Note: the PDK is modified. The flow below ran on ASAP7 with modified .lib files, in which the cells' delays, pin capacitances and power were randomly rescaled. The results are therefore not those of the original ASAP7. The other PDK files (.lef, .gds, wire RC) are unchanged.

**src/rtl/prog_mod_counter.sv**
```systemverilog
// Run-time programmable modulo-M counter: start/stop, up/down, continuous or one-shot, clamped parallel load.
// q/busy/done registered (1 edge after cause); max_tick combinational in the cycle before a wrap edge.
module prog_mod_counter #(
    parameter int W = 16
) (
    input  logic         clk,
    input  logic         reset_n,
    input  logic         en,
    input  logic         start,
    input  logic         stop,
    input  logic         mode,
    input  logic         dir,
    input  logic [W-1:0] mod_m,
    input  logic         load,
    input  logic [W-1:0] load_val,
    output logic [W-1:0] q,
    output logic         max_tick,
    output logic         busy,
    output logic         done
);

    typedef enum logic [1:0] {
        S_IDLE = 2'd0,
        S_RUN  = 2'd1,
        S_DONE = 2'd2
    } state_t;

    state_t       state_q, state_d;
    logic [W-1:0] cnt_q, cnt_d;
    logic [W-1:0] m_q, m_d;
    logic         busy_q, done_q;

    logic [W-1:0] m_samp;
    logic [W-1:0] term;
    logic [W-1:0] init_new;
    logic [W-1:0] load_clamp;
    logic         at_term;

    // init_new always uses the freshly sampled modulus, since every user of it also resamples m.
    always_comb begin
        m_samp     = (mod_m == '0) ? W'(1) : mod_m;
        term       = dir ? '0 : (m_q - W'(1));
        init_new   = dir ? (m_samp - W'(1)) : '0;
        load_clamp = (load_val >= m_q) ? (m_q - W'(1)) : load_val;
        at_term    = (cnt_q == term);
    end

    always_comb begin
        state_d = state_q;
        cnt_d   = cnt_q;
        m_d     = m_q;
        if (stop) begin
            state_d = S_IDLE;
        end else if (start) begin
            state_d = S_RUN;
            cnt_d   = init_new;
            m_d     = m_samp;
        end else if (load) begin
            cnt_d   = load_clamp;
        end else if (state_q == S_RUN && en) begin
            if (!at_term) begin
                cnt_d = dir ? (cnt_q - W'(1)) : (cnt_q + W'(1));
            end else if (mode) begin
                state_d = S_DONE;
            end else begin
                cnt_d = init_new;
                m_d   = m_samp;
            end
        end
    end

    always_ff @(posedge clk) begin
        if (!reset_n) begin
            state_q <= S_IDLE;
            cnt_q   <= '0;
            m_q     <= W'(1);
            busy_q  <= 1'b0;
            done_q  <= 1'b0;
        end else begin
            state_q <= state_d;
            cnt_q   <= cnt_d;
            m_q     <= m_d;
            busy_q  <= (state_d == S_RUN);
            done_q  <= (state_d == S_DONE);
        end
    end

    // Gated by reset_n so an aborting reset never leaves a tick behind.
    assign max_tick = reset_n && (state_q == S_RUN) && en && at_term && !stop && !start && !load;
    assign q        = cnt_q;
    assign busy     = busy_q;
    assign done     = done_q;

endmodule

```
**config.mk**
```make
export PLATFORM = asap7
export DESIGN_NAME = prog_mod_counter
export DESIGN_NICKNAME = d
export VERILOG_FILES = /design/src/rtl/prog_mod_counter.sv
export SDC_FILE = /design/constraint.sdc
export NUM_CORES = 1
export LEC_CHECK = 0
export BUFFER_PORTS_ARGS = -buffer_cell BUFx4_ASAP7_75t_R
export CORE_MARGIN = 1
export CORE_UTILIZATION = 55
export CORNER = WC
export CTS_CLUSTER_DIAMETER = 5
export DETAILED_ROUTE_END_ITERATION = 6
export PLACE_DENSITY = 0.8
export SLEW_MARGIN = 15
export SYNTH_ARGS = -nofsm -noshare
export SYNTH_HDL_FRONTEND = slang
export SYNTH_SLANG_ARGS = --single-unit
export WC_NLDM_LIB_FILES = /design/modified/asap7sc7p5t_AO_RVT_SS_nldm_211120.lib /design/modified/asap7sc7p5t_INVBUF_RVT_SS_nldm_220122.lib /design/modified/asap7sc7p5t_OA_RVT_SS_nldm_211120.lib /design/modified/asap7sc7p5t_SIMPLE_RVT_SS_nldm_211120.lib /design/modified/asap7sc7p5t_SEQ_RVT_SS_nldm_220123.lib
```
**constraint.sdc**
```tcl
# times in ps, capacitances in fF
create_clock -name clk -period 640 [get_ports clk]
set_clock_uncertainty 5 [all_clocks]
set_input_delay 128 -clock clk [delete_from_list [all_inputs] [get_ports clk]]
set_output_delay 128 -clock clk [all_outputs]
set_load 2 [all_outputs]
```
**asap7_excerpts/config.mk**
```make
# Excerpt of asap7/config.mk
# A value set with ?= is a default, which the design's own settings replace.
export DONT_USE_CELLS          = *x1p*_ASAP7* *xp*_ASAP7*
export DONT_USE_CELLS          += SDF* ICG*
export PLACE_DENSITY ?= 0.60
export MIN_ROUTING_LAYER       ?= M2
export MIN_CLK_ROUTING_LAYER   ?= M4
export MAX_ROUTING_LAYER       ?= M7
```
**asap7_excerpts/tech.lef**
```lef
# Excerpt of asap7/lef/asap7_tech_1x_201209.lef
LAYER M1
  TYPE ROUTING ;
  DIRECTION VERTICAL ;
  PITCH 0.036 ;
  WIDTH 0.018 ;
END M1
LAYER M2
  TYPE ROUTING ;
  DIRECTION HORIZONTAL ;
  WIDTH 0.018 ;
  PITCH 0.045 0.036 ;
END M2
LAYER M3
  TYPE ROUTING ;
  DIRECTION VERTICAL ;
  PITCH 0.036 ;
  WIDTH 0.018 ;
END M3
LAYER M4
  TYPE ROUTING ;
  DIRECTION HORIZONTAL ;
  PITCH 0.048 ;
  WIDTH 0.024 ;
END M4
LAYER M5
  TYPE ROUTING ;
  DIRECTION VERTICAL ;
  PITCH 0.048 ;
  WIDTH 0.024 ;
END M5
LAYER M6
  TYPE ROUTING ;
  DIRECTION HORIZONTAL ;
  PITCH 0.064 ;
  WIDTH 0.032 ;
END M6
LAYER M7
  TYPE ROUTING ;
  DIRECTION VERTICAL ;
  PITCH 0.064 ;
  WIDTH 0.032 ;
  TYPE ROUTING ;
  DIRECTION VERTICAL ;
END M7
# Excerpt of asap7/lef/asap7sc7p5t_28_R_1x_220121a.lef
SITE asap7sc7p5t
  CLASS CORE ;
  SIZE 0.054 BY 0.270 ;
END asap7sc7p5t
```
**asap7_excerpts/setRC.tcl**
```tcl
# Excerpt of asap7/setRC.tcl
# Resistance in kohm and capacitance in fF, per um of wire. Final timing uses extracted values instead.
set_layer_rc -layer M2 -resistance 4.62311E-02 -capacitance 1.84542E-01
set_layer_rc -layer M3 -resistance 3.63251E-02 -capacitance 1.53955E-01
set_layer_rc -layer M4 -resistance 2.03083E-02 -capacitance 1.89434E-01
set_layer_rc -layer M5 -resistance 1.93005E-02 -capacitance 1.71593E-01
set_layer_rc -layer M6 -resistance 1.18619E-02 -capacitance 1.76146E-01
set_layer_rc -layer M7 -resistance 1.25311E-02 -capacitance 1.47030E-01
set_wire_rc -signal -resistance 3.23151E-02 -capacitance 1.73323E-01
set_wire_rc -clock -resistance 5.13971E-02 -capacitance 1.44549E-01
```
**asap7_excerpts/modified/cells.lib**
```liberty
/* modified .lib: these are not the original PDK's values */
/* Excerpt of the modified library that the flow read. Cells: for some kinds of gate, the type with
   the most total area after synthesis (run 1). It also covers part of the worst setup path after
   synthesis (run 1). Some of that path's arcs have their delay table, with only the index points
   near the path's slews and loads. Of an arc's conditions, only those that set its delay on the
   path are kept. Further tables are examples, with their first few index points only. Units and
   nominal conditions, the same in each file, are given once. Other cells, attributes and tables are
   omitted. */
/* /design/modified/asap7sc7p5t_AO_RVT_SS_nldm_211120.lib (modified) */
library (asap7sc7p5t_AO_RVT_SS_nldm_211120) {
  delay_model : table_lookup;
  capacitive_load_unit (1,ff);
  leakage_power_unit : "1pW";
  time_unit : "1ps";
  voltage_unit : "1V";
  nom_voltage : 0.63;
  lu_table_template (delay_template_7x7_x1) {
    variable_1 : input_net_transition;
    variable_2 : total_output_net_capacitance;
  }
  cell (AO222x2_ASAP7_75t_R) {
    area : 0.17496;
    pin (Y) {
      direction : output;
      function : "(A1 * A2) + (B1 * B2) + (C1 * C2)";
      max_capacitance : 92.16;
      timing () {
        related_pin : "B2";
        timing_sense : positive_unate;
        timing_type : combinational;
        when : "(A1 * !A2 * B1 * C1 * !C2)";
        cell_fall (delay_template_7x7_x1) {
          index_1 ("10, 20, 40, 80");
          index_2 ("1.44, 2.88");
          values ( \
            "49.1157, 54.3209", \
            "50.875, 56.0605", \
            "54.2731, 59.4839", \
            "61.2753, 66.4036" \
          );
        }
      }
    }
    pin (A1) {
      direction : input;
      capacitance : 0.546343;
      rise_capacitance : 0.542104;
      fall_capacitance : 0.546343;
    }
    pin (A2) {
      direction : input;
      capacitance : 0.514125;
      rise_capacitance : 0.514125;
      fall_capacitance : 0.513;
    }
    pin (B1) {
      direction : input;
      capacitance : 0.543025;
      rise_capacitance : 0.53824;
      fall_capacitance : 0.543025;
    }
    pin (B2) {
      direction : input;
      capacitance : 0.497061;
      rise_capacitance : 0.497061;
      fall_capacitance : 0.495142;
    }
    pin (C1) {
      direction : input;
      capacitance : 0.591243;
      rise_capacitance : 0.591243;
      fall_capacitance : 0.590174;
    }
    pin (C2) {
      direction : input;
      capacitance : 0.544404;
      rise_capacitance : 0.544404;
      fall_capacitance : 0.538502;
    }
  }
  cell (AOI21x1_ASAP7_75t_R) {
    area : 0.11664;
    leakage_power () {
      value : 2912.12;
    }
    pin (Y) {
      direction : output;
      function : "(!A1 * !B) + (!A2 * !B)";
      max_capacitance : 23.04;
    }
    pin (A1) {
      direction : input;
      capacitance : 1.11181;
      rise_capacitance : 1.10247;
      fall_capacitance : 1.11181;
    }
    pin (A2) {
      direction : input;
      capacitance : 0.95618;
      rise_capacitance : 0.95618;
      fall_capacitance : 0.953751;
    }
    pin (B) {
      direction : input;
      capacitance : 1.15166;
      rise_capacitance : 1.15166;
      fall_capacitance : 1.14938;
    }
  }
}
/* /design/modified/asap7sc7p5t_INVBUF_RVT_SS_nldm_220122.lib (modified) */
library (asap7sc7p5t_INVBUF_RVT_SS_nldm_211120) {
  lu_table_template (delay_template_7x7_x1) {
    variable_1 : input_net_transition;
    variable_2 : total_output_net_capacitance;
  }
  cell (BUFx2_ASAP7_75t_R) {
    area : 0.0729;
    leakage_power () {
      value : 3168.31;
    }
    pin (Y) {
      direction : output;
      function : "A";
      max_capacitance : 92.16;
      timing () {
        related_pin : "A";
        timing_sense : positive_unate;
        timing_type : combinational;
        cell_fall (delay_template_7x7_x1) {
          index_1 ("10, 20");
          index_2 ("2.88, 5.76");
          values ( \
            "18.6859, 23.0369", \
            "20.6838, 25.029" \
          );
        }
      }
    }
    pin (A) {
      direction : input;
      capacitance : 0.521695;
      rise_capacitance : 0.521695;
      fall_capacitance : 0.521566;
    }
  }
  cell (INVx1_ASAP7_75t_R) {
    area : 0.04374;
    leakage_power () {
      value : 693.015;
    }
    pin (Y) {
      direction : output;
      function : "!A";
      max_capacitance : 46.08;
      timing () {
        related_pin : "A";
        timing_sense : negative_unate;
        timing_type : combinational;
        cell_rise (delay_template_7x7_x1) {
          index_1 ("5, 10, 20");
          index_2 ("0.72, 1.44");
          values ( \
            "7.7501, 11.4062", \
            "9.13029, 12.8116", \
            "11.8638, 15.6225" \
          );
        }
      }
    }
    pin (A) {
      direction : input;
      capacitance : 0.567191;
      rise_capacitance : 0.567191;
      fall_capacitance : 0.56655;
    }
  }
}
/* /design/modified/asap7sc7p5t_OA_RVT_SS_nldm_211120.lib (modified) */
library (asap7sc7p5t_OA_RVT_SS_nldm_211120) {
  lu_table_template (delay_template_7x7_x1) {
    variable_1 : input_net_transition;
    variable_2 : total_output_net_capacitance;
  }
  cell (OA21x2_ASAP7_75t_R) {
    area : 0.10206;
    leakage_power () {
      value : 3518.91;
    }
    pin (Y) {
      direction : output;
      function : "(A1 * B) + (A2 * B)";
      max_capacitance : 92.16;
      timing () {
        related_pin : "A1";
        timing_sense : positive_unate;
        timing_type : combinational;
        cell_rise (delay_template_7x7_x1) {
          index_1 ("5, 10");
          index_2 ("1.44, 2.88");
          values ( \
            "25.9697, 30.9596", \
            "27.2864, 32.2832" \
          );
        }
      }
    }
    pin (A1) {
      direction : input;
      capacitance : 0.446314;
      rise_capacitance : 0.442248;
      fall_capacitance : 0.446314;
    }
    pin (A2) {
      direction : input;
      capacitance : 0.472344;
      rise_capacitance : 0.472344;
      fall_capacitance : 0.471666;
    }
    pin (B) {
      direction : input;
      capacitance : 0.462499;
      rise_capacitance : 0.462499;
      fall_capacitance : 0.457226;
    }
  }
}
/* /design/modified/asap7sc7p5t_SIMPLE_RVT_SS_nldm_211120.lib (modified) */
library (asap7sc7p5t_SIMPLE_RVT_SS_nldm_211120) {
  lu_table_template (delay_template_7x7_x1) {
    variable_1 : input_net_transition;
    variable_2 : total_output_net_capacitance;
  }
  power_lut_template (power_template_7x7_x1) {
    variable_1 : input_transition_time;
    variable_2 : total_output_net_capacitance;
  }
  cell (AND3x1_ASAP7_75t_R) {
    area : 0.08748;
    leakage_power () {
      value : 1522.88;
    }
    pin (Y) {
      direction : output;
      function : "(A * B * C)";
      max_capacitance : 46.08;
      timing () {
        related_pin : "B";
        timing_sense : positive_unate;
        timing_type : combinational;
        cell_rise (delay_template_7x7_x1) {
          index_1 ("10, 20, 40");
          index_2 ("0.72, 1.44, 2.88");
          values ( \
            "31.7904, 37.1558, 46.4793", \
            "33.9989, 39.3449, 48.6768", \
            "38.2921, 43.609, 52.9261" \
          );
        }
      }
      internal_power () {
        related_pin : "C";
        rise_power (power_template_7x7_x1) {
          index_1 ("5, 10, 20");
          index_2 ("0.72, 1.44, 2.88");
          values ( \
            "0.0872327, 0.0904743, 0.0938074", \
            "0.0851509, 0.0883205, 0.0916502", \
            "0.082251, 0.0852199, 0.0884781" \
          );
        }
      }
    }
    pin (A) {
      direction : input;
      capacitance : 0.488315;
      rise_capacitance : 0.486871;
      fall_capacitance : 0.488315;
    }
    pin (B) {
      direction : input;
      capacitance : 0.454908;
      rise_capacitance : 0.454908;
      fall_capacitance : 0.446766;
    }
    pin (C) {
      direction : input;
      capacitance : 0.454205;
      rise_capacitance : 0.454205;
      fall_capacitance : 0.444489;
    }
  }
  cell (MAJx2_ASAP7_75t_R) {
    area : 0.13122;
    leakage_power () {
      value : 3282.59;
    }
    pin (Y) {
      direction : output;
      function : "(A * B) + (A * C) + (B * C)";
      max_capacitance : 92.16;
      timing () {
        related_pin : "A";
        timing_sense : positive_unate;
        timing_type : combinational;
        cell_rise (delay_template_7x7_x1) {
          index_1 ("5, 10, 20");
          index_2 ("1.44, 2.88");
          values ( \
            "21.8799, 25.9437", \
            "22.9324, 26.9849", \
            "25.1384, 29.182" \
          );
        }
      }
    }
    pin (A) {
      direction : input;
      capacitance : 0.500292;
      rise_capacitance : 0.500035;
      fall_capacitance : 0.500292;
    }
    pin (B) {
      direction : input;
      capacitance : 0.941607;
      rise_capacitance : 0.934047;
      fall_capacitance : 0.941607;
    }
    pin (C) {
      direction : input;
      capacitance : 0.794359;
      rise_capacitance : 0.794359;
      fall_capacitance : 0.792823;
    }
  }
  cell (NAND2x1_ASAP7_75t_R) {
    area : 0.08748;
    leakage_power () {
      value : 1580.85;
    }
    pin (Y) {
      direction : output;
      function : "(!A) + (!B)";
      max_capacitance : 46.08;
      timing () {
        related_pin : "A";
        timing_sense : negative_unate;
        timing_type : combinational;
        cell_rise (delay_template_7x7_x1) {
          index_1 ("5, 10");
          index_2 ("0.72, 1.44");
          values ( \
            "11.1712, 14.7134", \
            "12.3983, 15.9709" \
          );
        }
      }
    }
    pin (A) {
      direction : input;
      capacitance : 0.693674;
      rise_capacitance : 0.693674;
      fall_capacitance : 0.669315;
    }
    pin (B) {
      direction : input;
      capacitance : 0.693333;
      rise_capacitance : 0.693264;
      fall_capacitance : 0.693333;
    }
  }
  cell (NOR2x1_ASAP7_75t_R) {
    area : 0.08748;
    leakage_power () {
      value : 1501.31;
    }
    pin (Y) {
      direction : output;
      function : "(!A * !B)";
      max_capacitance : 46.08;
      timing () {
        related_pin : "B";
        timing_sense : negative_unate;
        timing_type : combinational;
        cell_rise (delay_template_7x7_x1) {
          index_1 ("10, 20");
          index_2 ("0.72, 1.44");
          values ( \
            "8.9071, 12.0531", \
            "10.8991, 14.0231" \
          );
        }
      }
    }
    pin (A) {
      direction : input;
      capacitance : 0.742762;
      rise_capacitance : 0.721343;
      fall_capacitance : 0.742762;
    }
    pin (B) {
      direction : input;
      capacitance : 0.754967;
      rise_capacitance : 0.754967;
      fall_capacitance : 0.753605;
    }
  }
  cell (OR3x1_ASAP7_75t_R) {
    area : 0.08748;
    leakage_power () {
      value : 2175.15;
    }
    pin (Y) {
      direction : output;
      function : "(A) + (B) + (C)";
      max_capacitance : 46.08;
    }
    pin (A) {
      direction : input;
      capacitance : 0.477786;
      rise_capacitance : 0.477786;
      fall_capacitance : 0.477142;
    }
    pin (B) {
      direction : input;
      capacitance : 0.444486;
      rise_capacitance : 0.438749;
      fall_capacitance : 0.444486;
    }
    pin (C) {
      direction : input;
      capacitance : 0.444939;
      rise_capacitance : 0.437166;
      fall_capacitance : 0.444939;
    }
  }
  cell (OR5x1_ASAP7_75t_R) {
    area : 0.11664;
    pin (Y) {
      direction : output;
      function : "(A) + (B) + (C) + (D) + (E)";
      max_capacitance : 46.08;
      timing () {
        related_pin : "D";
        timing_sense : positive_unate;
        timing_type : combinational;
        cell_fall (delay_template_7x7_x1) {
          index_1 ("5, 10, 20");
          index_2 ("0.72, 1.44, 2.88");
          values ( \
            "67.4596, 74.3327, 85.1795", \
            "68.5503, 75.4244, 86.2678", \
            "70.4428, 77.3154, 88.1691" \
          );
        }
      }
    }
    pin (A) {
      direction : input;
      capacitance : 0.42026;
      rise_capacitance : 0.42026;
      fall_capacitance : 0.418449;
    }
    pin (B) {
      direction : input;
      capacitance : 0.378223;
      rise_capacitance : 0.372798;
      fall_capacitance : 0.378223;
    }
    pin (C) {
      direction : input;
      capacitance : 0.376879;
      rise_capacitance : 0.369816;
      fall_capacitance : 0.376879;
    }
    pin (D) {
      direction : input;
      capacitance : 0.377992;
      rise_capacitance : 0.369673;
      fall_capacitance : 0.377992;
    }
    pin (E) {
      direction : input;
      capacitance : 0.410353;
      rise_capacitance : 0.401174;
      fall_capacitance : 0.410353;
    }
  }
  cell (XNOR2x1_ASAP7_75t_R) {
    area : 0.17496;
    pin (Y) {
      direction : output;
      function : "(A * B) + (!A * !B)";
      max_capacitance : 46.08;
      timing () {
        related_pin : "B";
        timing_sense : negative_unate;
        timing_type : combinational;
        when : "!A";
        cell_fall (delay_template_7x7_x1) {
          index_1 ("40, 80");
          index_2 ("1.44, 2.88");
          values ( \
            "15.5164, 20.388", \
            "19.8498, 25.7749" \
          );
        }
      }
    }
    pin (A) {
      direction : input;
      capacitance : 1.28165;
      rise_capacitance : 1.27066;
      fall_capacitance : 1.28165;
    }
    pin (B) {
      direction : input;
      capacitance : 1.28977;
      rise_capacitance : 1.28447;
      fall_capacitance : 1.28977;
    }
  }
  cell (XNOR2x2_ASAP7_75t_R) {
    area : 0.16038;
    leakage_power () {
      value : 2984.76;
    }
    pin (Y) {
      direction : output;
      function : "(A * B) + (!A * !B)";
      max_capacitance : 92.16;
      internal_power () {
        related_pin : "B";
        when : "!A";
        rise_power (power_template_7x7_x1) {
          index_1 ("5, 10");
          index_2 ("1.44, 2.88");
          values ( \
            "0.258089, 0.261771", \
            "0.255727, 0.259332" \
          );
        }
      }
    }
    pin (A) {
      direction : input;
      capacitance : 0.830016;
      rise_capacitance : 0.829267;
      fall_capacitance : 0.830016;
    }
    pin (B) {
      direction : input;
      capacitance : 0.790088;
      rise_capacitance : 0.790088;
      fall_capacitance : 0.711756;
    }
  }
}
/* /design/modified/asap7sc7p5t_SEQ_RVT_SS_nldm_220123.lib (modified) */
library (asap7sc7p5t_SEQ_RVT_SS_nldm_220123) {
  lu_table_template (delay_template_7x7) {
    variable_1 : input_net_transition;
    variable_2 : total_output_net_capacitance;
  }
  power_lut_template (passive_power_template_7x1) {
    variable_1 : input_transition_time;
  }
  cell (DFFHQNx1_ASAP7_75t_R) {
    area : 0.2916;
    leakage_power () {
      value : 3053.79;
    }
    pin (QN) {
      direction : output;
      function : "IQN";
      max_capacitance : 46.08;
      timing () {
        related_pin : "CLK";
        timing_sense : non_unate;
        timing_type : rising_edge;
        cell_rise (delay_template_7x7) {
          index_1 ("5, 10, 20");
          index_2 ("1.44, 2.88, 5.76");
          values ( \
            "67.3505, 78.3612, 96.939", \
            "68.9361, 79.952, 98.5266", \
            "72.1704, 83.1821, 101.764" \
          );
        }
      }
    }
    pin (CLK) {
      direction : input;
      capacitance : 0.393041;
      rise_capacitance : 0.392979;
      fall_capacitance : 0.393041;
      internal_power () {
        when : "(!D * !QN)";
        fall_power (passive_power_template_7x1) {
          index_1 ("5, 10");
          values ( \
            "0.397146, 0.395295" \
          );
        }
      }
    }
    pin (D) {
      direction : input;
      capacitance : 0.461759;
      rise_capacitance : 0.461759;
      fall_capacitance : 0.456418;
    }
    ff (IQN,IQNN) {
      clocked_on : "CLK";
      next_state : "!D";
    }
  }
}
```
(results with the modified .lib)
; The excerpt's cells in the synthesized netlist (run 1)
[synth_cell_usage]
columns = lib_cell, n, total_area_um2
row1 = DFFHQNx1, 36, 10.498
row2 = XNOR2x2, 45, 7.217
row3 = AND3x1, 40, 3.499
row4 = AOI21x1, 30, 3.499
row5 = BUFx2, 47, 3.426
row6 = OA21x2, 29, 2.960
row7 = NAND2x1, 27, 2.362
row8 = OR3x1, 26, 2.274
row9 = INVx1, 51, 2.231
row10 = NOR2x1, 15, 1.312
row11 = OR5x1, 5, 0.583
row12 = MAJx2, 4, 0.525
row13 = AO222x2, 2, 0.350
row14 = XNOR2x1, 1, 0.175
row15 = other types (27), 230, 26.958
row16 = total, 588, 67.870

; Worst setup path after synthesis (run 1), arc by arc
; OpenSTA, ideal clock, no wires.
[synth_launch]
path_kind = reg-to-output
launch_clk_at_ps = 0.0
[synth_arcs]
columns = lib_cell, arc, edge_in_out, input_transition_ps, fanout, load_cap_fF, cell_delay_ps, out_arrival_ps
row1 = DFFHQNx1, CLK->QN, rise->rise, 0.0, 7, 4.28, 85.8, 85.8
row2 = AND5x2, D->Y, rise->rise, 68.2, 8, 4.36, 74.0, 159.8
row3 = AND5x2, D->Y, rise->rise, 41.8, 6, 4.58, 70.5, 230.2
row4 = XNOR2x1, B->Y, rise->fall, 43.5, 3, 1.95, 17.6, 247.9
row5 = OR3x1, C->Y, fall->fall, 20.9, 2, 1.62, 51.5, 299.4
row6 = AO222x2, B2->Y, fall->fall, 26.9, 1, 0.38, 48.2, 347.6
row7 = OR5x1, D->Y, fall->fall, 14.7, 1, 0.61, 68.3, 415.9
row8 = BUFx3, A->Y, fall->fall, 24.1, 10, 5.01, 21.5, 437.4
row9 = BUFx2, A->Y, fall->fall, 13.3, 10, 4.62, 22.0, 459.4
row10 = NOR2x1, B->Y, fall->rise, 16.6, 2, 0.91, 11.0, 470.4
row11 = AND3x1, B->Y, rise->rise, 14.2, 1, 2.00, 41.7, 512.1
[synth_path_end]
t_arrival_ps = 512.1
required_time_ps = 507.0
slack_ps = -5.1

(results with the modified .lib)
==> run_results.csv, run 1 <==
group,metric,value,unit
status,status,"complete, but fails checks",
status,violations,"setup timing",
critical_path,cp_slowest_cell,"OR5x1",
floorplanning,coreArea,120,µm²
cts,htree_num_levels,2,
floorplanning,die_y,13.1,µm
floorplanning,start_util,0.568,
cts,clk_root_buffer_cell,"BUFx4",
cts,cts_tree,"done",
synth,synth_cell_types,41,
critical_path,arrival,515,ps
timing,grt_setup_unrepaired,"yes",
synth,synth_top_area_share,0.155,
placed_design,port_buffers,58,
layout,mostFrequentLayoutCells,"62 x BUFx4, 52 x BUFx2, 50 x INVx1, 45 x XNOR2x2, 39 x AND3x1",
routing,drc,0,
placed_design,pre_cts_ws,-20.4,ps
routing,dr.first_iter.drc_count,148,
critical_path,cpPeakStageDelay,75,ps
timing,slew_headroom,0.420,
timing,final_max_slew_viol_count,0,
layout,nFillCells,668,
timing,tightest_slew,186,ps
synth,avgSynthCellArea,0.115,µm²
critical_path,setup.worst_path.class,"flop to output port",
critical_path,path_common_cell,"OR5x1",
floorplanning,dieArea,172,µm²
synth,ys_ff_latch,36,
global_routing,grt_max_degree,22,
pwr,p_clk_frac,0.188,
pwr,switching_share,0.348,
pwr,power_frac_comb,0.530,
timing,fin_ws,-7.99,ps
pwr,power.density,2460,nW/µm²
placed_design,gp_congestion,0.630,
timing,period_needed,648,ps
pwr,cellInternalPower,124,µW
synth,syn_nets,629,
timing,holdWs,92.9,ps
layout,syn2layout_area_growth,15.5,%
layout,antenna_cells,0,
critical_path,path_cells,"AND5x2, BUFx3, AND2x4, AOI21x1, OR5x1, OR5x1, OR5x1, NOR2x1, AND3x4, BUFx6f",
flow_run,maxCapViolCount,0,
routing,dr_total_vias,5909,
pwr,power,193,µW
global_routing,grt.total_usage,0.119,
routing,antenna_left,0,
timing,fin_crit_sh,1.01,
synth,synth_seq_area_share,0.155,
critical_path,critPathTopFamily,"simple AND/OR/NAND/NOR gates",
timing,hold_viol_final,0,
synth,synth_area,67.9,µm²
cts,cts_sinks,36,
pwr,ir_drop,1.28,mV
synth,syn_inst,588,
pwr,p_leak,1.32,µW
global_routing,grt_pass1_wl,2.59,mm
routing,dr.pass1.iters,4,
synth,synth_top_cell_by_area,"DFFHQNx1",
layout,layout.nets,701,
placed_design,hpwl,1.32,mm
floorplanning,die_w,13.1,µm
global_routing,grt_pass1_vias,5298,
cts,clk_pin_slew_worst_paths,19,ps
synth,synth_area_leaders,"DFFHQNx1 15%, XNOR2x2 11%, AND3x1 5.2%",
cts,clock_latency,44,ps
layout,drive_above_1_share,0.478,
routing,drt_wl_total,1.64,mm
critical_path,critPathBufInv,2,
critical_path,cp-end-kind,"output port",
critical_path,path_max_fanout,4,
cts,ctsHoldBuffers,0,
layout,final_common_cell,"BUFx4",
routing,wire_per_inst,2.21,µm
cts,clockBufferDepth,2,
routing,drt-vias-per-instance,7.97,
timing,maxClockFrequency,1.54,GHz
floorplanning,io_pins,59,
critical_path,cp-start-kind,"flop",
floorplanning,num_rows,40,
pwr,p_sw,67.0,µW
global_routing,gr-total-overflow,0,
cts,numCtsBuffers,5,
timing,setup_viol,1,
pwr,pwr-share-seq,0.281,
critical_path,crit_required,507,ps
worst_hold_path,hold_class,"flop to flop",
synth,yosys_warnings,1,
repair_timing:
action	in CTS	in global routing
gates cloned	0	0
gates resized for setup	9	1
pin swaps	14	1
endpoints found under the setup margin	1	1
setup buffers	16	1
power groups by stage:
stage | combinational, µW | clock [µW] | sequential (µW)
floorplan | 81.1 | 0 | 54.8
global placement | 98.0 | 0 | 55.2
detailed placement | 99.2 | 0 | 55.3
CTS | 101 | 36.3 | 54.1
global route | 106 | 38.0 | 54.4
finish | 102 | 36.3 | 54.1
kinds of logic (layout without fill, tap and decap cells):
group           Yosys count  after routing  synth area share
buf+inv                 112            185             0.104
fa+ha+maj                 5              5            0.0107
simple gates            218            218             0.309
compound gates          163            163             0.294
xor+xnor                 54             54             0.128
flops                    36             36             0.155
sequential cells by signal (all words and copies together) (netlist names):
name / cells
m_q: 16
state_q: 2
busy: 1
q: 16
done: 1
through the flow:
step | area (µm²) | setup TNS (ps) | util | cells
4_1_cts | 78.0 | -5.11 | 0.652 | 738
2_1_floorplan | 68.0 | 0 | - | 588
3_5_place_dp | 75.5 | -171 | 0.632 | 715
5_1_grt | 78.4 | -16.0 | 0.656 | 741
6_report | 78.4 | -7.99 | 0.656 | 741
3_3_place_gp | 75.5 | -37.4 | 0.632 | 715
synthesized netlist by cell type (all sizes together):
cell / count
BUF: 61
INV: 51
XNOR2: 46
AND3: 40
DFFHQN: 36
AND2: 35
AO21: 32
AOI21: 30
OA21: 29
NAND2: 27
OR3: 26
OA211: 23
OR4: 22
AND4: 19
NOR2: 15
OR2: 14
OA31: 11
AO221: 8
XOR2: 8
AND5: 7
AO32: 6
AO22: 5
OAI21: 5
OR5: 5
MAJ: 4
NAND3: 4
NOR3: 4
AOI22: 3
AO211: 2
AO222: 2
AOI221: 2
OA22: 2
AO31: 1
AOI211: 1
FA: 1
OAI22: 1
routing by layer:
metal | global-route usage | wire length, µm | up-vias
M1 | - | - | 2237
M2 | 0.281 | 556 | 3176
M3 | 0.239 | 804 | 440
M4 | 0.0280 | 230 | 56
M5 | 0.0274 | 50 | 0
M6 | 0 | 0 | 0
M7 | 0 | 0 | -
worst reg2reg max path: cells and delay by family (launching register included):
| family | cells | stage delay, ps |
|---|---|---|
| buf+inv | 4 | 86 |
| flops | 1 | 74 |
| simple gates | 6 | 352 |
| compound gates | 3 | 94 |
area by class of cell:
| class | instances | area, µm² | area share |
|---|---|---|---|
| timing repair buffer | 126 | 11.6 | 0.148 |
| clock buffer | 8 | 1.09 | 0.0140 |
| tap | 80 | 2.33 | 0.0298 |
| multi-input combinational | 440 | 50.6 | 0.645 |
| inverter | 51 | 2.26 | 0.0288 |
| sequential | 36 | 10.5 | 0.134 |
final timing paths:
check	slack, ps	cells after the start	start	end
min reg2reg	93	3	q[1]$_SDFFE_PN0P_	q[1]$_SDFFE_PN0P_
max	-8	10	m_q[4]$_SDFFE_PN0P_	max_tick
min	93	3	q[1]$_SDFFE_PN0P_	q[1]$_SDFFE_PN0P_
max reg2reg	26	13	m_q[4]$_SDFFE_PN0P_	m_q[6]$_SDFFE_PN0P_
Power figures use the tool's default switching activity.
==> run 2, diff against run 1 <==
--- a/config.mk
+++ b/config.mk
@@ -7,11 +7,11 @@
 export LEC_CHECK = 0
 export BUFFER_PORTS_ARGS = -buffer_cell BUFx4_ASAP7_75t_R
 export CORE_MARGIN = 1
-export CORE_UTILIZATION = 55
+export CORE_UTILIZATION = 45
 export CORNER = WC
 export CTS_CLUSTER_DIAMETER = 5
 export DETAILED_ROUTE_END_ITERATION = 6
-export PLACE_DENSITY = 0.8
+export PLACE_DENSITY = 0.68
 export SLEW_MARGIN = 15
 export SYNTH_ARGS = -nofsm -noshare
 export SYNTH_HDL_FRONTEND = slang
(results with the modified .lib)
==> run 2 against run 1 <==
Effect of this change:
- the run still ends with setup timing unresolved
- power fell by 2.9%
- hold slack improved by 1.9 ps
- count of clock-buffer cells in the layout down 1
- global-route usage is 2.2 points lower
- critical path depth shrank 1
- design area is essentially flat
- sequential share of layout area hardly changed
==> run_results.csv, run 2 (synthesis results as in run 1) <==
group,metric,value,unit
layout,layout.cells.non_filler,750,
pwr,power,187,µW
pwr,ir_drop,0.623,mV
status,status,"complete, but fails checks",
flow_run,maxCapViolCount,0,
critical_path,path_max_fanout,3,
critical_path,setup.worst_path.class,"flop to output port",
timing,tightest_slew,192,ps
floorplanning,start_util,0.458,
cts,ctsHoldBuffers,0,
global_routing,grt_max_degree,24,
timing,period_needed,645,ps
layout,design_area,78.4,µm²
pwr,p_leak,1.30,µW
cts,numCtsBuffers,5,
cts,clk_pin_slew_worst_paths,19,ps
timing,holdWs,94.8,ps
critical_path,cp-end-kind,"output port",
layout,final_common_cell,"BUFx4",
global_routing,gr-total-overflow,0,
layout,drive_above_1_share,0.476,
floorplanning,die_y,14.3,µm
floorplanning,io_pins,59,
layout,layout.nets,701,
layout,antenna_cells,0,
routing,wl_m4,186,µm
routing,drt_wl_total,1.65,mm
pwr,power.density,2390,nW/µm²
floorplanning,dieArea,204,µm²
cts,clockBufferDepth,2,
cts,clk_root_buffer_cell,"BUFx4",
status,violations,"setup timing",
cts,cts_sinks,36,
worst_hold_path,hold_class,"flop to flop",
timing,final_max_slew_viol_count,0,
timing,fin_crit_sh,1.01,
critical_path,r2r_setup_slack,26,ps
critical_path,crit_required,507,ps
placed_design,hpwl,1.34,mm
layout,nFillCells,815,
routing,wl_m3,800,µm
placed_design,dpl.cell_count,724,
timing,fin_ws,-4.87,ps
placed_design,port_buffers,58,
timing,slew_headroom,0.401,
routing,dr_total_vias,5721,
routing,dr.first_iter.drc_count,147,
timing,setup_viol,1,
cts,cts_tree,"done",
floorplanning,num_rows,45,
timing,grt_setup_unrepaired,"yes",
floorplanning,die_w,14.3,µm
critical_path,arrival,512,ps
routing,dr.pass1.iters,4,
routing,drt-vias-per-instance,7.63,
placed_design,place_area,75.7,µm²
layout,mostFrequentLayoutCells,"61 x BUFx4, 53 x BUFx2, 50 x INVx1, 45 x XNOR2x2, 39 x AND3x1",
critical_path,cp-start-kind,"flop",
routing,drc,0,
routing,wl_m2,629,µm
cts,clock_latency,43,ps
routing,antenna_left,0,
floorplanning,coreArea,148,µm²
global_routing,grt.total_usage,0.0968,
cts,htree_num_levels,2,
global_routing,grt_pass1_vias,5022,
global_routing,grt_pass1_wl,2.55,mm
timing,hold_viol_final,0,
routing,wire_per_inst,2.20,µm
timing,maxClockFrequency,1.55,GHz
layout,syn2layout_area_growth,15.5,%
placed_design,gp_congestion,0.626,
## run 2: stage by stage
| stage | setup slack, ps | TNS (ps) | util |
|---|---|---|---|
| finish | -4.87 | -4.87 | 0.529 |
| global route | -11.8 | -11.8 | 0.529 |
| CTS | -6.71 | -6.71 | 0.524 |
| detailed placement | -13.2 | -58.3 | 0.511 |
| global placement | -11.3 | -42.3 | 0.511 |
| floorplan | 0.676 | 0 | - |
## run 2: path summary, 6_finish.rpt
path                       start  depth (start not counted)                   to
max          m_q[0]$_SDFFE_PN1P_                          9             max_tick
min            q[1]$_SDFFE_PN0P_                          3    q[1]$_SDFFE_PN0P_
max reg2reg  m_q[0]$_SDFFE_PN1P_                         12  m_q[3]$_SDFFE_PN0P_
min reg2reg    q[1]$_SDFFE_PN0P_                          3    q[1]$_SDFFE_PN0P_
## run 2: routing by layer
layer,vias to the layer above,part of all wire,global-route usage
M1,2237,-,-
M4,38,0.11,0.0268
M3,356,0.48,0.191
M6,0,0,0
M5,0,0.021,0.0195
M7,-,0,0
M2,3090,0.38,0.231
## run 2: layout make-up
type	count	area (µm²)	area share
Sequential cell	36	10.5	0.134
Timing Repair Buffer	126	11.6	0.147
Clock buffer	7	0.860	0.0110
Inverter	51	2.29	0.0292
Multi-Input combinational cell	440	50.6	0.645
Tap cell	90	2.62	0.0335
## run 2: power breakdown
group	leakage, µW	switching [µW]	internal [µW]
clock network	0.0250	16.5	14.5
logic	1.18	46.1	54.8
registers	0.0962	3.38	50.5
total	1.30	66.0	120
## run 2: repair_timing
action / in CTS / in global routing
pin swaps: 12 / 8
setup buffers: 13 / 5
resized for setup: 13 / 2
endpoints found under the setup margin: 1 / 1
## run 2: critical path: stages (launching register included)
cell and delay [ps]:
DFFHQNx1 78, AND5x2 65, AND4x1 44, XNOR2x2 38, OR3x1 49, AO222x2 49
OR5x1 78, NOR2x1 17, AND3x4 36, BUFx6f 13
==> run 3, diff against run 2 <==
--- a/config.mk
+++ b/config.mk
@@ -6,9 +6,11 @@
 export NUM_CORES = 1
 export LEC_CHECK = 0
 export BUFFER_PORTS_ARGS = -buffer_cell BUFx4_ASAP7_75t_R
+export CORE_ASPECT_RATIO = 1.25
 export CORE_MARGIN = 1
 export CORE_UTILIZATION = 45
 export CORNER = WC
+export CTS_BUF_LIST = BUFx16f_ASAP7_75t_R
 export CTS_CLUSTER_DIAMETER = 5
 export DETAILED_ROUTE_END_ITERATION = 6
 export PLACE_DENSITY = 0.68
(results with the modified .lib)
==> run 3 against run 2 <==
Effect of this change:
- the run now ends clean
- core utilization up 0.44 points
- via count up 0.38%
- combinational power about the same
- sequential share of layout area about the same
- critical path depth up 1
- sequential power up 1%
- fmax up 1.2%
- power up 12%
- clock power up 72%
- register-to-register slack better by 9.6 ps
- design area up 0.13%
- wire length up 1.7%
- critical path type unchanged
==> run_results.csv, run 3 (synthesis results as in run 1) <==
group,metric,value,unit
status,status,"completed",
routing,dr.first_iter.drc_count,147,
layout,final_common_cell,"BUFx4",
routing,drc,0,
worst_hold_path,hold_depth,3,
routing,drt_wl_total,1.68,mm
cts,htree_num_levels,2,
cts,cts_tree,"done",
routing,wl_m2,606,µm
routing,wl_m4,166,µm
floorplanning,coreArea,147,µm²
pwr,power,209,µW
critical_path,r2r_cells,12,
global_routing,grt.total_usage,0.100,
cts,numCtsBuffers,5,
timing,period_needed,637,ps
layout,mostFrequentLayoutCells,"56 x BUFx4, 51 x INVx1, 45 x XNOR2x2, 42 x BUFx2, 39 x AND3x1",
placed_design,port_buffers,58,
placed_design,dpl.cell_count,730,
routing,drt-vias-per-instance,7.68,
critical_path,r2r_start,"m_q[1]$_SDFFE_PN0P_",
floorplanning,num_rows,50,
timing,fin_crit_sh,0.996,
worst_hold_path,hold_end,"q[1]$_SDFFE_PN0P_",
floorplanning,start_util,0.461,
critical_path,setup.worst_path.class,"flop to output port",
timing,maxClockFrequency,1.57,GHz
worst_hold_path,hp-start,"q[1]$_SDFFE_PN0P_",
placed_design,hpwl,1.36,mm
worst_hold_path,hold_class,"flop to flop",
global_routing,grt_max_degree,24,
routing,dr.pass1.iters,4,
timing,holdWs,94.2,ps
critical_path,arrival,504,ps
critical_path,path_cells,"AND5x2, BUFx3, AND4x1, XNOR2x2, OR3x1, AO222x2, OR5x1, NOR2x1, AND3x4, BUFx6f",
critical_path,critPathTopFamily,"simple AND/OR/NAND/NOR gates",
routing,dr_total_vias,5743,
cts,clock_latency,31,ps
flow_run,maxCapViolCount,0,
critical_path,critPathBufInv,2,
critical_path,cp_slowest_cell,"OR5x1",
layout,drive_above_1_share,0.466,
timing,hold_viol_final,0,
critical_path,cpPeakStageDelay,78,ps
cts,clk_root_buffer_cell,"BUFx16f",
timing,grt_setup_unrepaired,"yes",
global_routing,gr-total-overflow,0,
layout,layout.nets,688,
routing,antenna_left,0,
placed_design,place_area,75.6,µm²
critical_path,cp-start-kind,"flop",
cts,clockBufferDepth,2,
routing,wl_m3,842,µm
timing,tightest_slew,198,ps
timing,slew_headroom,0.382,
critical_path,r2r_setup_slack,36,ps
layout,syn2layout_area_growth,15.7,%
global_routing,grt_pass1_wl,2.60,mm
pwr,ir_drop,1.30,mV
layout,ff_latch_area,10.5,µm²
layout,multi_input_area,50.6,µm²
layout,nFillCells,806,
layout,layout.cells.non_filler,748,
floorplanning,dieArea,204,µm²
pwr,p_leak,1.30,µW
critical_path,path_max_fanout,3,
floorplanning,io_pins,59,
floorplanning,die_y,15.7,µm
critical_path,crit_required,507,ps
critical_path,regToRegEndpoint,"m_q[5]$_SDFFE_PN0P_",
timing,setup_viol,0,
layout,design_area,78.5,µm²
routing,wire_per_inst,2.25,µm
critical_path,cp-end-kind,"output port",
global_routing,grt_pass1_vias,5241,
layout,antenna_cells,0,
pwr,power.density,2660,nW/µm²
floorplanning,die_w,13.0,µm
timing,final_max_slew_viol_count,0,
cts,cts_sinks,36,
placed_design,gp_congestion,0.628,
cts,clk_pin_slew_worst_paths,8,ps
==> run 3: changes by cell type in the layout (fill, tap and decap cells not counted), moves of 2 or more <==
cell	change
BUFx2	-11
BUFx8	-2
BUFx4	-5
BUFx16f	+5
INVx2	+2
==> run 3: metrics by stage <==
step / setup TNS [ps] / setup WS [ps] / utilization
floorplan: 0 / 0.676 / -
global placement: -167 / -18.4 / 0.514
detailed placement: -230 / -24.9 / 0.514
CTS: 0 / 1.07 / 0.533
global route: -5.29 / -5.29 / 0.533
finish: 0 / 2.84 / 0.533
==> run 3: layout make-up <==
| type | instances | share of cell area |
|---|---|---|
| multi-input combinational | 440 | 0.644 |
| sequential | 36 | 0.134 |
| timing repair buffer | 113 | 0.134 |
| tap | 100 | 0.0371 |
| inverter | 51 | 0.0292 |
| clock buffer | 5 | 0.0204 |
| clock inverter | 3 | 0.00167 |
==> run 3: how the worst max path moves through the flow <==
stage               end                start  cells past startpoint  slack, ps
4_1_cts        max_tick                  dir                     11          1
5_1_grt        max_tick  m_q[4]$_SDFFE_PN0P_                     10         -5
6_report       max_tick  m_q[1]$_SDFFE_PN0P_                     10          3
3_3_place_gp   max_tick                  dir                     10        -18
3_5_place_dp   max_tick                  dir                     10        -25
2_1_floorplan  max_tick                  dir                     11        0.7
==> run 3: worst reg2reg max path, stage by stage, from the launching register on <==
cell,delay [ps]
DFFHQNx1,70
AND5x2,62
BUFx3,17
AND4x1,41
XNOR2x2,41
OR3x1,48
AO222x2,50
OR5x1,78
BUFx2,36
OA31x2,39
BUFx6f,19
OR3x1,47
OA211x2,45
==> run 3: repair_timing <==
action,in CTS,in global routing
gates resized for setup,12,3
pin swaps,11,1
endpoints found under the hold margin,0,0
gates cloned,0,0
endpoints found under the setup margin,1,1
hold buffers,0,0
setup buffers,10,0
==> run 3: where the power goes <==
part / switching (µW) / internal (µW) / leakage (µW) / total [µW]
Clock: 20.8 / 32.4 / 0.0604 / 53.3
Combinational: 46.0 / 54.0 / 1.15 / 101
Sequential: 3.43 / 51.1 / 0.0962 / 54.6
Total: 70.3 / 138 / 1.30 / 209
==> run 3: metal layers <==
metal  up-vias  track usage  share of wire
M4          55       0.0187          0.099
M3         355        0.208           0.50
M7           -            0              0
M1        2212            -              -
M5           0       0.0300          0.039
M2        3121        0.225           0.36
M6           0            0              0
